[config.mk]
export PLATFORM = ihp-sg13g2
export DESIGN_NAME = vga_timing_gen
export DESIGN_NICKNAME = d
export VERILOG_FILES = /design/src/rtl/vga_pkg.sv /design/src/rtl/horizontal_counter.sv /design/src/rtl/vertical_counter.sv /design/src/rtl/vga_timing_gen.sv
export SDC_FILE = /design/constraint.sdc
export NUM_CORES = 1
export LEC_CHECK = 0
export BUFFER_PORTS_ARGS = -buffer_cell sg13g2_buf_2
export CORE_UTILIZATION = 40
export CTS_BUF_LIST = sg13g2_buf_8
export CTS_CLUSTER_DIAMETER = 150
export DETAILED_ROUTE_END_ITERATION = 10
export HOLD_SLACK_MARGIN = 0.05
export SLEW_MARGIN = 20
export SYNTH_ARGS = -nofsm -noshare
export SYNTH_HDL_FRONTEND = slang
export SYNTH_SLANG_ARGS = --single-unit
export TNS_END_PERCENT = 10
[constraint.sdc]
create_clock -name clk -period 2.3 [get_ports clk]
set_input_delay 0.46 -clock clk [delete_from_list [all_inputs] [get_ports clk]]
set_output_delay 0.46 -clock clk [all_outputs]
set_load 0.02 [all_outputs]
[src/rtl/vga_pkg.sv]
// vga_pkg: shared timing constants and types for the VGA raster generator.
//   - Default 640x480 @ 60 Hz timing values (pixel clock = system clock / 4).
//   - Derived line/frame totals and sync window bounds.
//   - coord_t: 10-bit raster coordinate.
package vga_pkg;

  localparam int unsigned DEF_CLK_DIV   = 4;
  localparam int unsigned DEF_H_DISPLAY = 640;
  localparam int unsigned DEF_H_FP      = 16;
  localparam int unsigned DEF_H_SYNC    = 96;
  localparam int unsigned DEF_H_BP      = 48;
  localparam int unsigned DEF_V_DISPLAY = 480;
  localparam int unsigned DEF_V_FP      = 10;
  localparam int unsigned DEF_V_SYNC    = 2;
  localparam int unsigned DEF_V_BP      = 33;

  localparam int unsigned H_TOTAL = DEF_H_DISPLAY + DEF_H_FP + DEF_H_SYNC + DEF_H_BP;
  localparam int unsigned V_TOTAL = DEF_V_DISPLAY + DEF_V_FP + DEF_V_SYNC + DEF_V_BP;

  localparam int unsigned DEF_H_SYNC_START = DEF_H_DISPLAY + DEF_H_FP;
  localparam int unsigned DEF_H_SYNC_END   = DEF_H_SYNC_START + DEF_H_SYNC - 1;
  localparam int unsigned DEF_V_SYNC_START = DEF_V_DISPLAY + DEF_V_FP;
  localparam int unsigned DEF_V_SYNC_END   = DEF_V_SYNC_START + DEF_V_SYNC - 1;

  typedef logic [9:0] coord_t;

  // Inclusive window test used for the sync pulses.
  function automatic logic in_window(coord_t v, coord_t lo, coord_t hi);
    return (v >= lo) && (v <= hi);
  endfunction

endpackage

[src/rtl/horizontal_counter.sv]
// horizontal_counter: pixel position within a line.
//   clk      - system clock
//   reset_n  - asynchronous active-low reset
//   enable   - advance by one (driven by the pixel tick)
//   pixel_x  - current horizontal count, 0..H_TOTAL-1
//   done_x   - high while pixel_x is the last position of the line
module horizontal_counter
  import vga_pkg::coord_t;
#(
  parameter int unsigned H_TOTAL = 800
) (
  input  logic   clk,
  input  logic   reset_n,
  input  logic   enable,
  output coord_t pixel_x,
  output logic   done_x
);

  localparam coord_t Last = coord_t'(H_TOTAL - 1);

  coord_t r_cnt;

  assign done_x  = (r_cnt == Last);
  assign pixel_x = r_cnt;

  always_ff @(posedge clk or negedge reset_n) begin
    if (!reset_n) begin
      r_cnt <= '0;
    end else if (enable) begin
      r_cnt <= done_x ? '0 : r_cnt + coord_t'(1);
    end
  end

endmodule

[src/rtl/vertical_counter.sv]
// vertical_counter: line position within a frame.
//   clk      - system clock
//   reset_n  - asynchronous active-low reset
//   enable   - advance by one (once per line)
//   pixel_y  - current vertical count, 0..V_TOTAL-1
//   done_y   - high while pixel_y is the last line of the frame
module vertical_counter
  import vga_pkg::coord_t;
#(
  parameter int unsigned V_TOTAL = 525
) (
  input  logic   clk,
  input  logic   reset_n,
  input  logic   enable,
  output coord_t pixel_y,
  output logic   done_y
);

  localparam coord_t Last = coord_t'(V_TOTAL - 1);

  coord_t r_cnt;

  assign done_y  = (r_cnt == Last);
  assign pixel_y = r_cnt;

  always_ff @(posedge clk or negedge reset_n) begin
    if (!reset_n) begin
      r_cnt <= '0;
    end else if (enable) begin
      r_cnt <= done_y ? '0 : r_cnt + coord_t'(1);
    end
  end

endmodule

[src/rtl/vga_timing_gen.sv]
// vga_timing_gen: VGA raster timing from the system clock.
//   clk         - system clock (single clock domain)
//   reset_n     - asynchronous active-low reset
//   enable      - run; low freezes divider, counters and outputs
//   pixel_tick  - combinational, high in the clk whose end advances the counters
//   pixel_x/y   - registered raster position
//   hsync_n     - registered horizontal sync, active low
//   vsync_n     - registered vertical sync, active low
//   video_on    - registered, high inside the visible area
//   line_start  - registered one-clk pulse when pixel_x first shows 0
//   frame_start - registered one-clk pulse when (0,0) is first shown
module vga_timing_gen
  import vga_pkg::*;
#(
  parameter int unsigned CLK_DIV   = DEF_CLK_DIV,
  parameter int unsigned H_DISPLAY = DEF_H_DISPLAY,
  parameter int unsigned H_FP      = DEF_H_FP,
  parameter int unsigned H_SYNC    = DEF_H_SYNC,
  parameter int unsigned H_BP      = DEF_H_BP,
  parameter int unsigned V_DISPLAY = DEF_V_DISPLAY,
  parameter int unsigned V_FP      = DEF_V_FP,
  parameter int unsigned V_SYNC    = DEF_V_SYNC,
  parameter int unsigned V_BP      = DEF_V_BP
) (
  input  logic   clk,
  input  logic   reset_n,
  input  logic   enable,
  output logic   pixel_tick,
  output coord_t pixel_x,
  output coord_t pixel_y,
  output logic   hsync_n,
  output logic   vsync_n,
  output logic   video_on,
  output logic   line_start,
  output logic   frame_start
);

  localparam int unsigned HTotal = H_DISPLAY + H_FP + H_SYNC + H_BP;
  localparam int unsigned DivW   = $clog2(CLK_DIV);

  localparam logic [DivW-1:0] DivLast = DivW'(CLK_DIV - 1);

  localparam coord_t HDisp      = coord_t'(H_DISPLAY);
  localparam coord_t VDisp      = coord_t'(V_DISPLAY);
  localparam coord_t HSyncStart = coord_t'(H_DISPLAY + H_FP);
  localparam coord_t HSyncEnd   = coord_t'(H_DISPLAY + H_FP + H_SYNC - 1);
  localparam coord_t VSyncStart = coord_t'(V_DISPLAY + V_FP);
  localparam coord_t VSyncEnd   = coord_t'(V_DISPLAY + V_FP + V_SYNC - 1);

  // The vertical stage is a fixed 525-line counter.
  if (V_DISPLAY + V_FP + V_SYNC + V_BP != V_TOTAL) begin : g_bad_v_total
    $error("vga_timing_gen: vertical parameters must sum to %0d", V_TOTAL);
  end
  if (CLK_DIV < 2) begin : g_bad_clk_div
    $error("vga_timing_gen: CLK_DIV must be at least 2");
  end
  if (HTotal > 1024) begin : g_bad_h_total
    $error("vga_timing_gen: horizontal total does not fit a 10-bit coordinate");
  end

  // Pixel-rate divider
  logic [DivW-1:0] r_div_cnt;
  logic            w_pixel_tick;

  always_ff @(posedge clk or negedge reset_n) begin
    if (!reset_n) begin
      r_div_cnt <= '0;
    end else if (enable) begin
      r_div_cnt <= (r_div_cnt == DivLast) ? '0 : r_div_cnt + DivW'(1);
    end
  end

  assign w_pixel_tick = enable && (r_div_cnt == DivLast);
  assign pixel_tick   = w_pixel_tick;

  // Counters
  coord_t w_h_cnt;
  coord_t w_v_cnt;
  logic   w_done_x;
  logic   w_done_y;
  logic   w_line_adv;

  assign w_line_adv = w_pixel_tick && w_done_x;

  horizontal_counter #(
    .H_TOTAL(HTotal)
  ) u_h_cnt (
    .clk    (clk),
    .reset_n(reset_n),
    .enable (w_pixel_tick),
    .pixel_x(w_h_cnt),
    .done_x (w_done_x)
  );

  vertical_counter #(
    .V_TOTAL(V_TOTAL)
  ) u_v_cnt (
    .clk    (clk),
    .reset_n(reset_n),
    .enable (w_line_adv),
    .pixel_y(w_v_cnt),
    .done_y (w_done_y)
  );

  // Output register stage
  // The wrap flags add one clk so the pulses land in the same clk where the
  // registered pixel_x first shows 0, keeping every output mutually aligned.
  coord_t r_pixel_x;
  coord_t r_pixel_y;
  logic   r_hsync_n;
  logic   r_vsync_n;
  logic   r_video_on;
  logic   r_line_wrap;
  logic   r_frame_wrap;
  logic   r_line_start;
  logic   r_frame_start;

  always_ff @(posedge clk or negedge reset_n) begin
    if (!reset_n) begin
      r_pixel_x     <= '0;
      r_pixel_y     <= '0;
      r_hsync_n     <= 1'b1;
      r_vsync_n     <= 1'b1;
      r_video_on    <= 1'b0;
      r_line_wrap   <= 1'b0;
      r_frame_wrap  <= 1'b0;
      r_line_start  <= 1'b0;
      r_frame_start <= 1'b0;
    end else if (enable) begin
      r_pixel_x     <= w_h_cnt;
      r_pixel_y     <= w_v_cnt;
      r_hsync_n     <= !in_window(w_h_cnt, HSyncStart, HSyncEnd);
      r_vsync_n     <= !in_window(w_v_cnt, VSyncStart, VSyncEnd);
      r_video_on    <= (w_h_cnt < HDisp) && (w_v_cnt < VDisp);
      r_line_wrap   <= w_line_adv;
      r_frame_wrap  <= w_line_adv && w_done_y;
      r_line_start  <= r_line_wrap;
      r_frame_start <= r_frame_wrap;
    end
  end

  assign pixel_x     = r_pixel_x;
  assign pixel_y     = r_pixel_y;
  assign hsync_n     = r_hsync_n;
  assign vsync_n     = r_vsync_n;
  assign video_on    = r_video_on;
  assign line_start  = r_line_start;
  assign frame_start = r_frame_start;

endmodule

==> out/metrics.yaml, run 1 <==
timing:
  rsz0062_at_grt: "false"
  finalCriticalPeriod_ns: 1.455
  drv_fanout: 0
  fin_crit_sh_pct: 63.25
  maxSlewViolCount: 0
  fmax_mhz: 687.4
  layout_setup_ws_ns: 0.8452
  clock_skew_ns: 0.002343
  hold_ws_ns: 0.2841
  hold_violations: 0
  worst_pin_slew_ns: 0.4173
  slew_headroom_pct: 83.36
  final.setup.tns_ns: 0
  setup_viol: 0
layout:
  area_delta_synth_final_pct: 13.95
  layout_commonest_cell: "dfrbpq_1"
  multi_input_area_mm2: 0.001308
  fillCellCount: 531
  final_area_mm2: 0.004358
  register_area_mm2: 0.002400
  final_nets: 221
  final_cell_mix: "dfrbpq_1, buf_2, mux2_1, inv_1, xnor2_1"
  drive_gt1_share_pct: 18.83
  antenna_cells: 0
die:
  core_area_mm2: 0.009208
  die_area_mm2: 0.01763
  die_y_um: 132.8
  tap_cells: 0
  pin_count: 29
  start_util_pct: 41.54
  die_x_um: 132.8
  num_rows: 25
yosys:
  seq_area_frac_synth_pct: 62.76
  syn_area_mm2: 0.003825
  yosysUniqueCellTypes: 28
  synth_nets: 176
  synth_seq_cells: 49
  syn_inst: 173
  synth_top_cell_area_share_pct: 62.76
  syn_area_per_cell_um2: 22.11
  synth_top_cell_by_area: "dfrbpq_1"
  synth.area.top_cells: "dfrbpq_1, mux2_1, xnor2_1"
  yosysWarnings: 1
setup_path:
  critPathMaxFanout: 8
  critPathLaunchType: "primary input"
  r2r-start: "u_h_cnt.pixel_x[6]"
  critPathLaunch: "enable"
  end_kind: "flop"
  cp.arrival_ns: 1.51
  required_ns: 2.35
  path_class: "primary input to flop"
clock_network:
  cts_tree: "done"
  cts_sinks: 49
  cts_buffers: 9
  clkSlewWorstSetupHoldPaths_ns: 0.03
  clock_latency_ns: 0.17
  cts_setup_buffers: 0
  htree_levels: 3
  cts_resized: 0
  root_buffer: "buf_8"
  clockBufferDepth: 2
  ctsHoldBuffers: 0
global_routing:
  grt_pass1_vias: 1444
  grt_pass1_wl_um: 9072
  grt_max_degree: 9
  grt_antenna_before_repair: 0
  grt_overflow: 0
  grt_usage_pct: 4.637
pwr:
  power.internal_w: 0.001652
  ir_drop_mv: 2.320
  power_frac_comb_pct: 7.6
  clkPwrFrac_pct: 25.5
  power.density_mw_per_mm2: 455.8
  swShare_pct: 16.81
  power.leakage_nw: 325.8
  seq_power_share_pct: 66.9
  total_power_w: 0.001986
  p_switching_w: 0.0003339
drt:
  antenna_left: 0
  drcViolationCount: 0
  drtIter0Drc: 53
  vias: 1344
  drt_wl_total_um: 5564
  avgRoutedWirePerCell_um: 24.95
  via_per_inst: 6.027
  drtPass1Iterations: 4
place:
  io_buffers: 28
  dp_slack_ns: 0.6616
  place_congestion: 0.4955
  hpwlAfterDp_um: 4080
  placed_area_mm2: 0.004108
status:
  run_status: "finished clean"
hold_path:
  hp-start: "r_div_cnt[1]"
  hold_path_class: "flop to flop"
run:
  max_cap_viol_count: 0
-- Yosys cell counts --
cell type,instances
nand3b_1,1
a22oi_1,2
dfrbpq_1,49
xnor2_1,13
and3_1,6
nor2_2,2
buf_1,4
inv_1,10
a21oi_1,5
nor2_1,2
buf_8,1
nor3_1,2
and2_1,3
nand2_1,9
nand2b_2,1
nand4_1,7
nor4_1,1
and4_1,1
mux2_1,21
nand3_1,10
o21ai_1,12
or4_1,1
or2_1,2
a21o_1,2
xor2_1,2
nand2b_1,2
a221oi_1,1
buf_2,1
-- final cells by class --
class | instances | area share (%)
inverters | 10 | 1.249
multi-input cells | 108 | 30.02
repair buffers | 40 | 7.910
flip-flops and latches | 49 | 55.08
clock inverters | 7 | 0.8743
clock buffers | 9 | 4.871
-- routing by layer --
layer	global-route usage, %	up-vias	routed length (um)	part of all wire, %
Metal4	0	0	53	0.95
Metal5	0	-	0	0
Metal3	7.287	9	2534	46
Metal2	11.80	597	2975	53
Metal1	-	738	-	-
-- power groups by stage --
stage / logic, W / registers (W) / clock network (W)
after floorplan: 0.0000830 / 0.00135 / 0
after global placement: 0.000152 / 0.00134 / 0
after detailed placement: 0.000153 / 0.00134 / 0
after CTS: 0.000155 / 0.00133 / 0.000518
after global routing: 0.000166 / 0.00134 / 0.000548
final: 0.000151 / 0.00133 / 0.000506
-- flip-flops by register name, summed over array words and instances (netlist names) --
| register | flops |
|---|---|
| frame_start | 1 |
| video_on | 1 |
| u_h_cnt.pixel_x | 10 |
| r_div_cnt | 2 |
| pixel_x | 10 |
| line_start | 1 |
| vsync_n | 1 |
| r_line_wrap | 1 |
| hsync_n | 1 |
| u_v_cnt.pixel_y | 10 |
| pixel_y | 10 |
| r_frame_wrap | 1 |
-- metrics by stage --
stage	utilization [%]	instances
after global placement	44.61	207
after CTS	47.33	223
after global routing	47.33	223
final	47.33	223
after detailed placement	44.61	207
after floorplan	-	173
-- path summary, 6_finish.rpt --
check,to,slack (ns),cells after the start
max,u_v_cnt.pixel_y[8],0.85,7
min in group asynchronous,u_h_cnt.pixel_x[9],0.52,1
min,r_div_cnt[1],0.28,1
min reg2reg,r_div_cnt[1],0.28,1
max reg2reg,u_v_cnt.pixel_y[8],1.01,6
max in group asynchronous,pixel_y[0],1.24,4
-- worst max-delay path, cell delays in order --
cell,delay [ns]
buf_2,0.09
and3_1,0.23
nand3_1,0.15
nor2_2,0.15
buf_1,0.16
nand4_1,0.15
xnor2_1,0.11
-- logic make-up (layout without fill, tap and decap cells) --
family | Yosys count | after routing | synth area share [%]
flip-flops | 49 | 49 | 62.76
multiplexers | 21 | 21 | 9.962
AND/OR/NAND/NOR | 50 | 50 | 12.90
buffers and inverters | 16 | 66 | 3.036
AO/OA/AOI/OAI | 22 | 22 | 5.643
XOR/XNOR | 15 | 15 | 5.693
Power figures use the tool's default switching activity.
==> run 2: changes to the inputs <==
clock period = 1.2 ns   (was 2.3 ns; I/O delays follow)
==> out/metrics.yaml, run 2 (same netlist as run 1, synthesis figures left out) <==
global_routing:
  grt_antenna_before_repair: 0  # unchanged
  grt_pass1_vias: 1530  # was 1444
  grt_max_degree: 9  # unchanged
  grt_pass1_wl_um: 9324  # was 9072 um
  grt_usage_pct: 4.798  # was 4.637%
  grt_overflow: 0  # unchanged
clock_network:
  clock_latency_ns: 0.17  # about the same
  cts_sinks: 49  # unchanged
  cts_buffers: 9  # unchanged
  ctsHoldBuffers: 0  # unchanged
  clkSlewWorstSetupHoldPaths_ns: 0.03  # about the same
  cts_tree: "done"  # unchanged
  root_buffer: "buf_8"  # unchanged
  htree_levels: 3  # unchanged
  cts_resized: 0  # unchanged
  clockBufferDepth: 2  # unchanged
  cts_setup_buffers: 0  # unchanged
setup_path:
  cp_cell_sequence: "and4_1 -> nand3_1 -> nor2_2 -> nand4_1 -> xnor2_1"  # was buf_2 -> and3_1 -> nand3_1 -> nor2_2 -> buf_1 -> nand4_1 -> xnor2_1
  critPathMaxFanout: 8  # unchanged
  required_ns: 1.26  # was 2.35 ns
  path_delay_family: "simple AND/OR/NAND/NOR gates"  # unchanged
  path_class: "flop to flop"  # was primary input to flop
  crit_path_max_incr_delay_ns: 0.21  # was 0.23 ns
  critPathLaunchType: "flop"  # was primary input
  crit_buf_inv: 0  # was 2
  critPathSlowestCell: "and4_1"  # was and3_1
  cp.arrival_ns: 1.17  # was 1.51 ns
  end_kind: "flop"  # unchanged
drt:
  via_per_inst: 5.889  # was 6.027
  drcViolationCount: 0  # unchanged
  avgRoutedWirePerCell_um: 23.69  # was 24.95 um
  drt_wl_total_um: 5781  # was 5564 um
  wl_metal2_um: 2979  # was 2975 um
  antenna_left: 0  # unchanged
  drtIter0Drc: 54  # was 53
  wl_metal4_um: 27  # was 53 um
  drtPass1Iterations: 4  # unchanged
  vias: 1437  # was 1344
  metal3_length_um: 2774  # was 2534 um
layout:
  layout_commonest_cell: "dfrbpq_1"  # unchanged
  utilization_pct: 49.14  # was 47.33%
  drive_gt1_share_pct: 17.21  # was 18.83%
  final_cell_mix: "dfrbpq_1, buf_1, buf_2, mux2_1, inv_1"  # was dfrbpq_1, buf_2, mux2_1, inv_1, xnor2_1
  antenna_cells: 0  # unchanged
  area_delta_synth_final_pct: 18.31  # was 13.95%
  final_area_mm2: 0.004525  # was 0.004358 mm^2
  fillCellCount: 521  # was 531
  final_nets: 242  # was 221
timing:
  clock_skew_ns: 0.002385  # was 0.002343 ns
  drv_fanout: 0  # unchanged
  layout_setup_ws_ns: 0.08478  # was 0.8452 ns
  fin_crit_sh_pct: 92.93
  slew_headroom_pct: 90.08  # was 83.36%
  rsz0062_at_grt: "false"  # unchanged
  final.setup.tns_ns: 0  # unchanged
  fmax_mhz: 896.7
  hold_violations: 0  # unchanged
  setup_viol: 0  # unchanged
  worst_pin_slew_ns: 0.2486  # was 0.4173 ns
  maxSlewViolCount: 0  # unchanged
  finalCriticalPeriod_ns: 1.115
place:
  place_congestion: 0.4965  # was 0.4955
  hpwlAfterDp_um: 4383  # was 4080 um
  io_buffers: 28  # unchanged
  dp_slack_ns: 0.06487  # was 0.6616 ns
  placed_area_mm2: 0.004275  # was 0.004108 mm^2
pwr:
  ir_drop_mv: 8.041  # was 2.320 mV
  power.leakage_nw: 316.4  # was 325.8 nW
  power.density_mw_per_mm2: 849.2  # was 455.8 mW/mm^2
die:
  start_util_pct: 41.54  # unchanged
  tap_cells: 0  # unchanged
  die_x_um: 132.8  # unchanged
  die_area_mm2: 0.01763  # unchanged
  core_area_mm2: 0.009208  # unchanged
  pin_count: 29  # unchanged
  die_y_um: 132.8  # unchanged
  num_rows: 25  # unchanged
status:
  run_status: "finished clean"  # unchanged
hold_path:
  hold_path_class: "flop to flop"  # unchanged
run:
  max_cap_viol_count: 0  # unchanged
run 2: worst reg2reg max path: stages, from the launching register on:
cell      delay, ns
dfrbpq_1       0.20
and4_1         0.21
nand3_1        0.13
nor2_2         0.18
nand4_1        0.17
xnor2_1        0.11
run 2: power by group:
part | switching (W) | internal [W]
sequential | 0.0000676 | 0.00245
combinational | 0.000181 | 0.000169
clock | 0.000406 | 0.000569
run 2: stage by stage:
step | hold WS [ns] | total power [W] | instances
detailed placement | 0.2746 | 0.002896 | 228
CTS | 0.2857 | 0.003873 | 244
global placement | 0.2785 | 0.002890 | 228
finish | 0.2800 | 0.003843 | 244
global route | 0.2950 | 0.003981 | 244
floorplan | 0.2592 | 0.002747 | 173
run 2: cell type report:
class                      instances  area [um^2]  share of cell area (%)
multi-input combinational        108         1308                   28.91
sequential                        49         2400                   53.05
inverter                          10        54.43                   1.203
clock inverter                     7        38.10                  0.8420
clock buffer                       9        212.3                   4.691
timing repair buffer              61        511.7                   11.31
run 2: final timing paths:
kind	depth (start not counted)	slack (ns)	end	from
min in group asynchronous	1	0.31	pixel_x[5]	reset_n
max in group asynchronous	3	0.53	pixel_y[4]	reset_n
min reg2reg	1	0.28	r_div_cnt[1]	r_div_cnt[1]
min	1	0.28	r_div_cnt[1]	r_div_cnt[1]
max reg2reg	5	0.08	u_v_cnt.pixel_y[8]	u_h_cnt.pixel_x[3]
max	5	0.08	u_v_cnt.pixel_y[8]	u_h_cnt.pixel_x[3]
run 2: layer usage:
metal   up-vias  share of wire [%]  track usage [%]
Metal2      637                 52            11.32
Metal1      786                  -                -
Metal3       14                 48            8.195
Metal4        0               0.47          0.02670
Metal5        -                  0                0
==> run 3: changes to the inputs <==
MAX_ROUTING_LAYER = Metal4   (was not set)
==> out/metrics.yaml, run 3 (same netlist as run 1, synthesis figures left out) <==
drt:
  wl_metal2_um: 2954  # was 2979 um
  drt_wl_total_um: 5757  # was 5781 um
  metal3_length_um: 2764  # was 2774 um
  vias: 1434  # was 1437
  antenna_left: 0  # unchanged
  avgRoutedWirePerCell_um: 23.59  # was 23.69 um
  drcViolationCount: 0  # unchanged
  via_per_inst: 5.877  # was 5.889
  drtPass1Iterations: 4  # unchanged
  drtIter0Drc: 47  # was 54
  wl_metal4_um: 39  # was 27 um
pwr:
  power_frac_comb_pct: 9.1  # about the same
  ir_drop_mv: 8.040  # was 8.041 mV
  total_power_w: 0.003837  # was 0.003843 W
  power.density_mw_per_mm2: 848.0  # was 849.2 mW/mm^2
  seq_power_share_pct: 65.6  # was 65.5%
  power.leakage_nw: 316.4  # unchanged
  swShare_pct: 16.92  # was 17.05%
  p_switching_w: 0.0006494  # was 0.0006550 W
  power.internal_w: 0.003188  # about the same
  clkPwrFrac_pct: 25.3  # was 25.4%
timing:
  fmax_mhz: 902.1  # was 896.7 MHz
  hold_ws_ns: 0.2798  # was 0.2800 ns
  slew_headroom_pct: 90.01  # was 90.08%
  drv_fanout: 0  # unchanged
  setup_viol: 0  # unchanged
  worst_pin_slew_ns: 0.2504  # was 0.2486 ns
  layout_setup_ws_ns: 0.09144  # was 0.08478 ns
  rsz0062_at_grt: "false"  # unchanged
  finalCriticalPeriod_ns: 1.109  # was 1.115 ns
  final.setup.tns_ns: 0  # unchanged
  maxSlewViolCount: 0  # unchanged
  clock_skew_ns: 0.002043  # was 0.002385 ns
  fin_crit_sh_pct: 92.38  # was 92.93%
  hold_violations: 0  # unchanged
setup_path:
  critPathLaunchType: "flop"  # unchanged
  crit_cells: 5  # unchanged
  critPathSlowestCell: "and4_1"  # unchanged
  end_kind: "flop"  # unchanged
  required_ns: 1.26  # about the same
  path_class: "flop to flop"  # unchanged
  cp.arrival_ns: 1.16  # was 1.17 ns
  cp_cell_sequence: "and4_1 -> nand3_1 -> nor2_2 -> nand4_1 -> xnor2_1"  # unchanged
  path_delay_family: "simple AND/OR/NAND/NOR gates"  # unchanged
  crit_path_max_incr_delay_ns: 0.21  # about the same
  r2r_cells: 5  # unchanged
  critPathMaxFanout: 8  # unchanged
  crit_buf_inv: 0  # unchanged
  rrSetupSlack_ns: 0.09  # was 0.08 ns
  r2r-start: "u_h_cnt.pixel_x[3]"  # unchanged
  r2r_end: "u_v_cnt.pixel_y[8]"  # unchanged
layout:
  final_nets: 242  # unchanged
  area_delta_synth_final_pct: 18.31  # unchanged
  drive_gt1_share_pct: 17.21  # unchanged
  final_cell_mix: "dfrbpq_1, buf_1, buf_2, mux2_1, inv_1"  # unchanged
  utilization_pct: 49.14  # unchanged
  antenna_cells: 0  # unchanged
  layout_commonest_cell: "dfrbpq_1"  # unchanged
clock_network:
  htree_levels: 3  # unchanged
  cts_setup_buffers: 0  # unchanged
  cts_buffers: 9  # unchanged
  cts_resized: 0  # unchanged
  clockBufferDepth: 2  # unchanged
  clkSlewWorstSetupHoldPaths_ns: 0.03  # about the same
  cts_sinks: 49  # unchanged
  clock_latency_ns: 0.17  # about the same
  cts_tree: "done"  # unchanged
  root_buffer: "buf_8"  # unchanged
  ctsHoldBuffers: 0  # unchanged
die:
  num_rows: 25  # unchanged
  start_util_pct: 41.54  # unchanged
  die_y_um: 132.8  # unchanged
  pin_count: 29  # unchanged
  die_x_um: 132.8  # unchanged
  die_area_mm2: 0.01763  # unchanged
  tap_cells: 0  # unchanged
  core_area_mm2: 0.009208  # unchanged
global_routing:
  grt_pass1_wl_um: 9331  # was 9324 um
  grt_overflow: 0  # unchanged
  grt_max_degree: 9  # unchanged
  grt_antenna_before_repair: 0  # unchanged
  grt_pass1_vias: 1542  # was 1530
  grt_usage_pct: 6.677  # was 4.798%
place:
  io_buffers: 28  # unchanged
  hpwlAfterDp_um: 4383  # unchanged
  place_congestion: 0.6155  # was 0.4965
  dp_slack_ns: 0.06487  # unchanged
run:
  max_cap_viol_count: 0  # unchanged
hold_path:
  holdPathStages: 1  # unchanged
  hold-path-endpoint: "r_div_cnt[1]"  # unchanged
  hp-start: "r_div_cnt[1]"  # unchanged
  hold_path_class: "flop to flop"  # unchanged
status:
  run_status: "finished clean"  # unchanged
-- run 3: worst max-delay path by stage --
stage,from,endpoint
floorplan,enable,u_v_cnt.pixel_y[8]
global placement,enable,u_v_cnt.pixel_y[8]
detailed placement,enable,r_frame_wrap
CTS,u_h_cnt.pixel_x[3],u_v_cnt.pixel_y[8]
global route,u_h_cnt.pixel_x[3],u_v_cnt.pixel_y[0]
finish,u_h_cnt.pixel_x[3],u_v_cnt.pixel_y[8]
-- run 3: through the flow --
step,instances,cell area [um^2]
after floorplan,173,3825
after global placement,228,4275
after detailed placement,228,4275
after CTS,244,4525
after global routing,244,4525
final,244,4525
-- run 3: metal layers --
layer	vias up	share of wire [%]	GRT usage [%]
Metal1	787	-	-
Metal4	0	0.68	0.02670
Metal5	-	0	-
Metal2	632	51	11.32
Metal3	15	48	8.195
-- run 3: worst register-to-register path, stage delays in order (launching register included) --
cell	delay [ns]
dfrbpq_1	0.20
and4_1	0.21
nand3_1	0.13
nor2_2	0.18
nand4_1	0.16
xnor2_1	0.11
-- run 3: area by class of cell --
| class | instances | area [um^2] |
|---|---|---|
| fillers | 521 | 4683 |
| inverters | 10 | 54.43 |
| flip-flops and latches | 49 | 2400 |
| multi-input cells | 108 | 1308 |
| clock buffers | 9 | 212.3 |
| clock inverters | 7 | 38.10 |
| repair buffers | 61 | 511.7 |
-- run 3: power by group through the flow --
stage	Sequential, W	Clock (W)	Combinational (W)
2_1_floorplan	0.00259	0	0.000159
3_3_place_gp	0.00254	0	0.000351
5_1_grt	0.00253	0.00106	0.000388
4_1_cts	0.00252	0.000994	0.000360
3_5_place_dp	0.00254	0	0.000356
6_report	0.00252	0.000970	0.000351
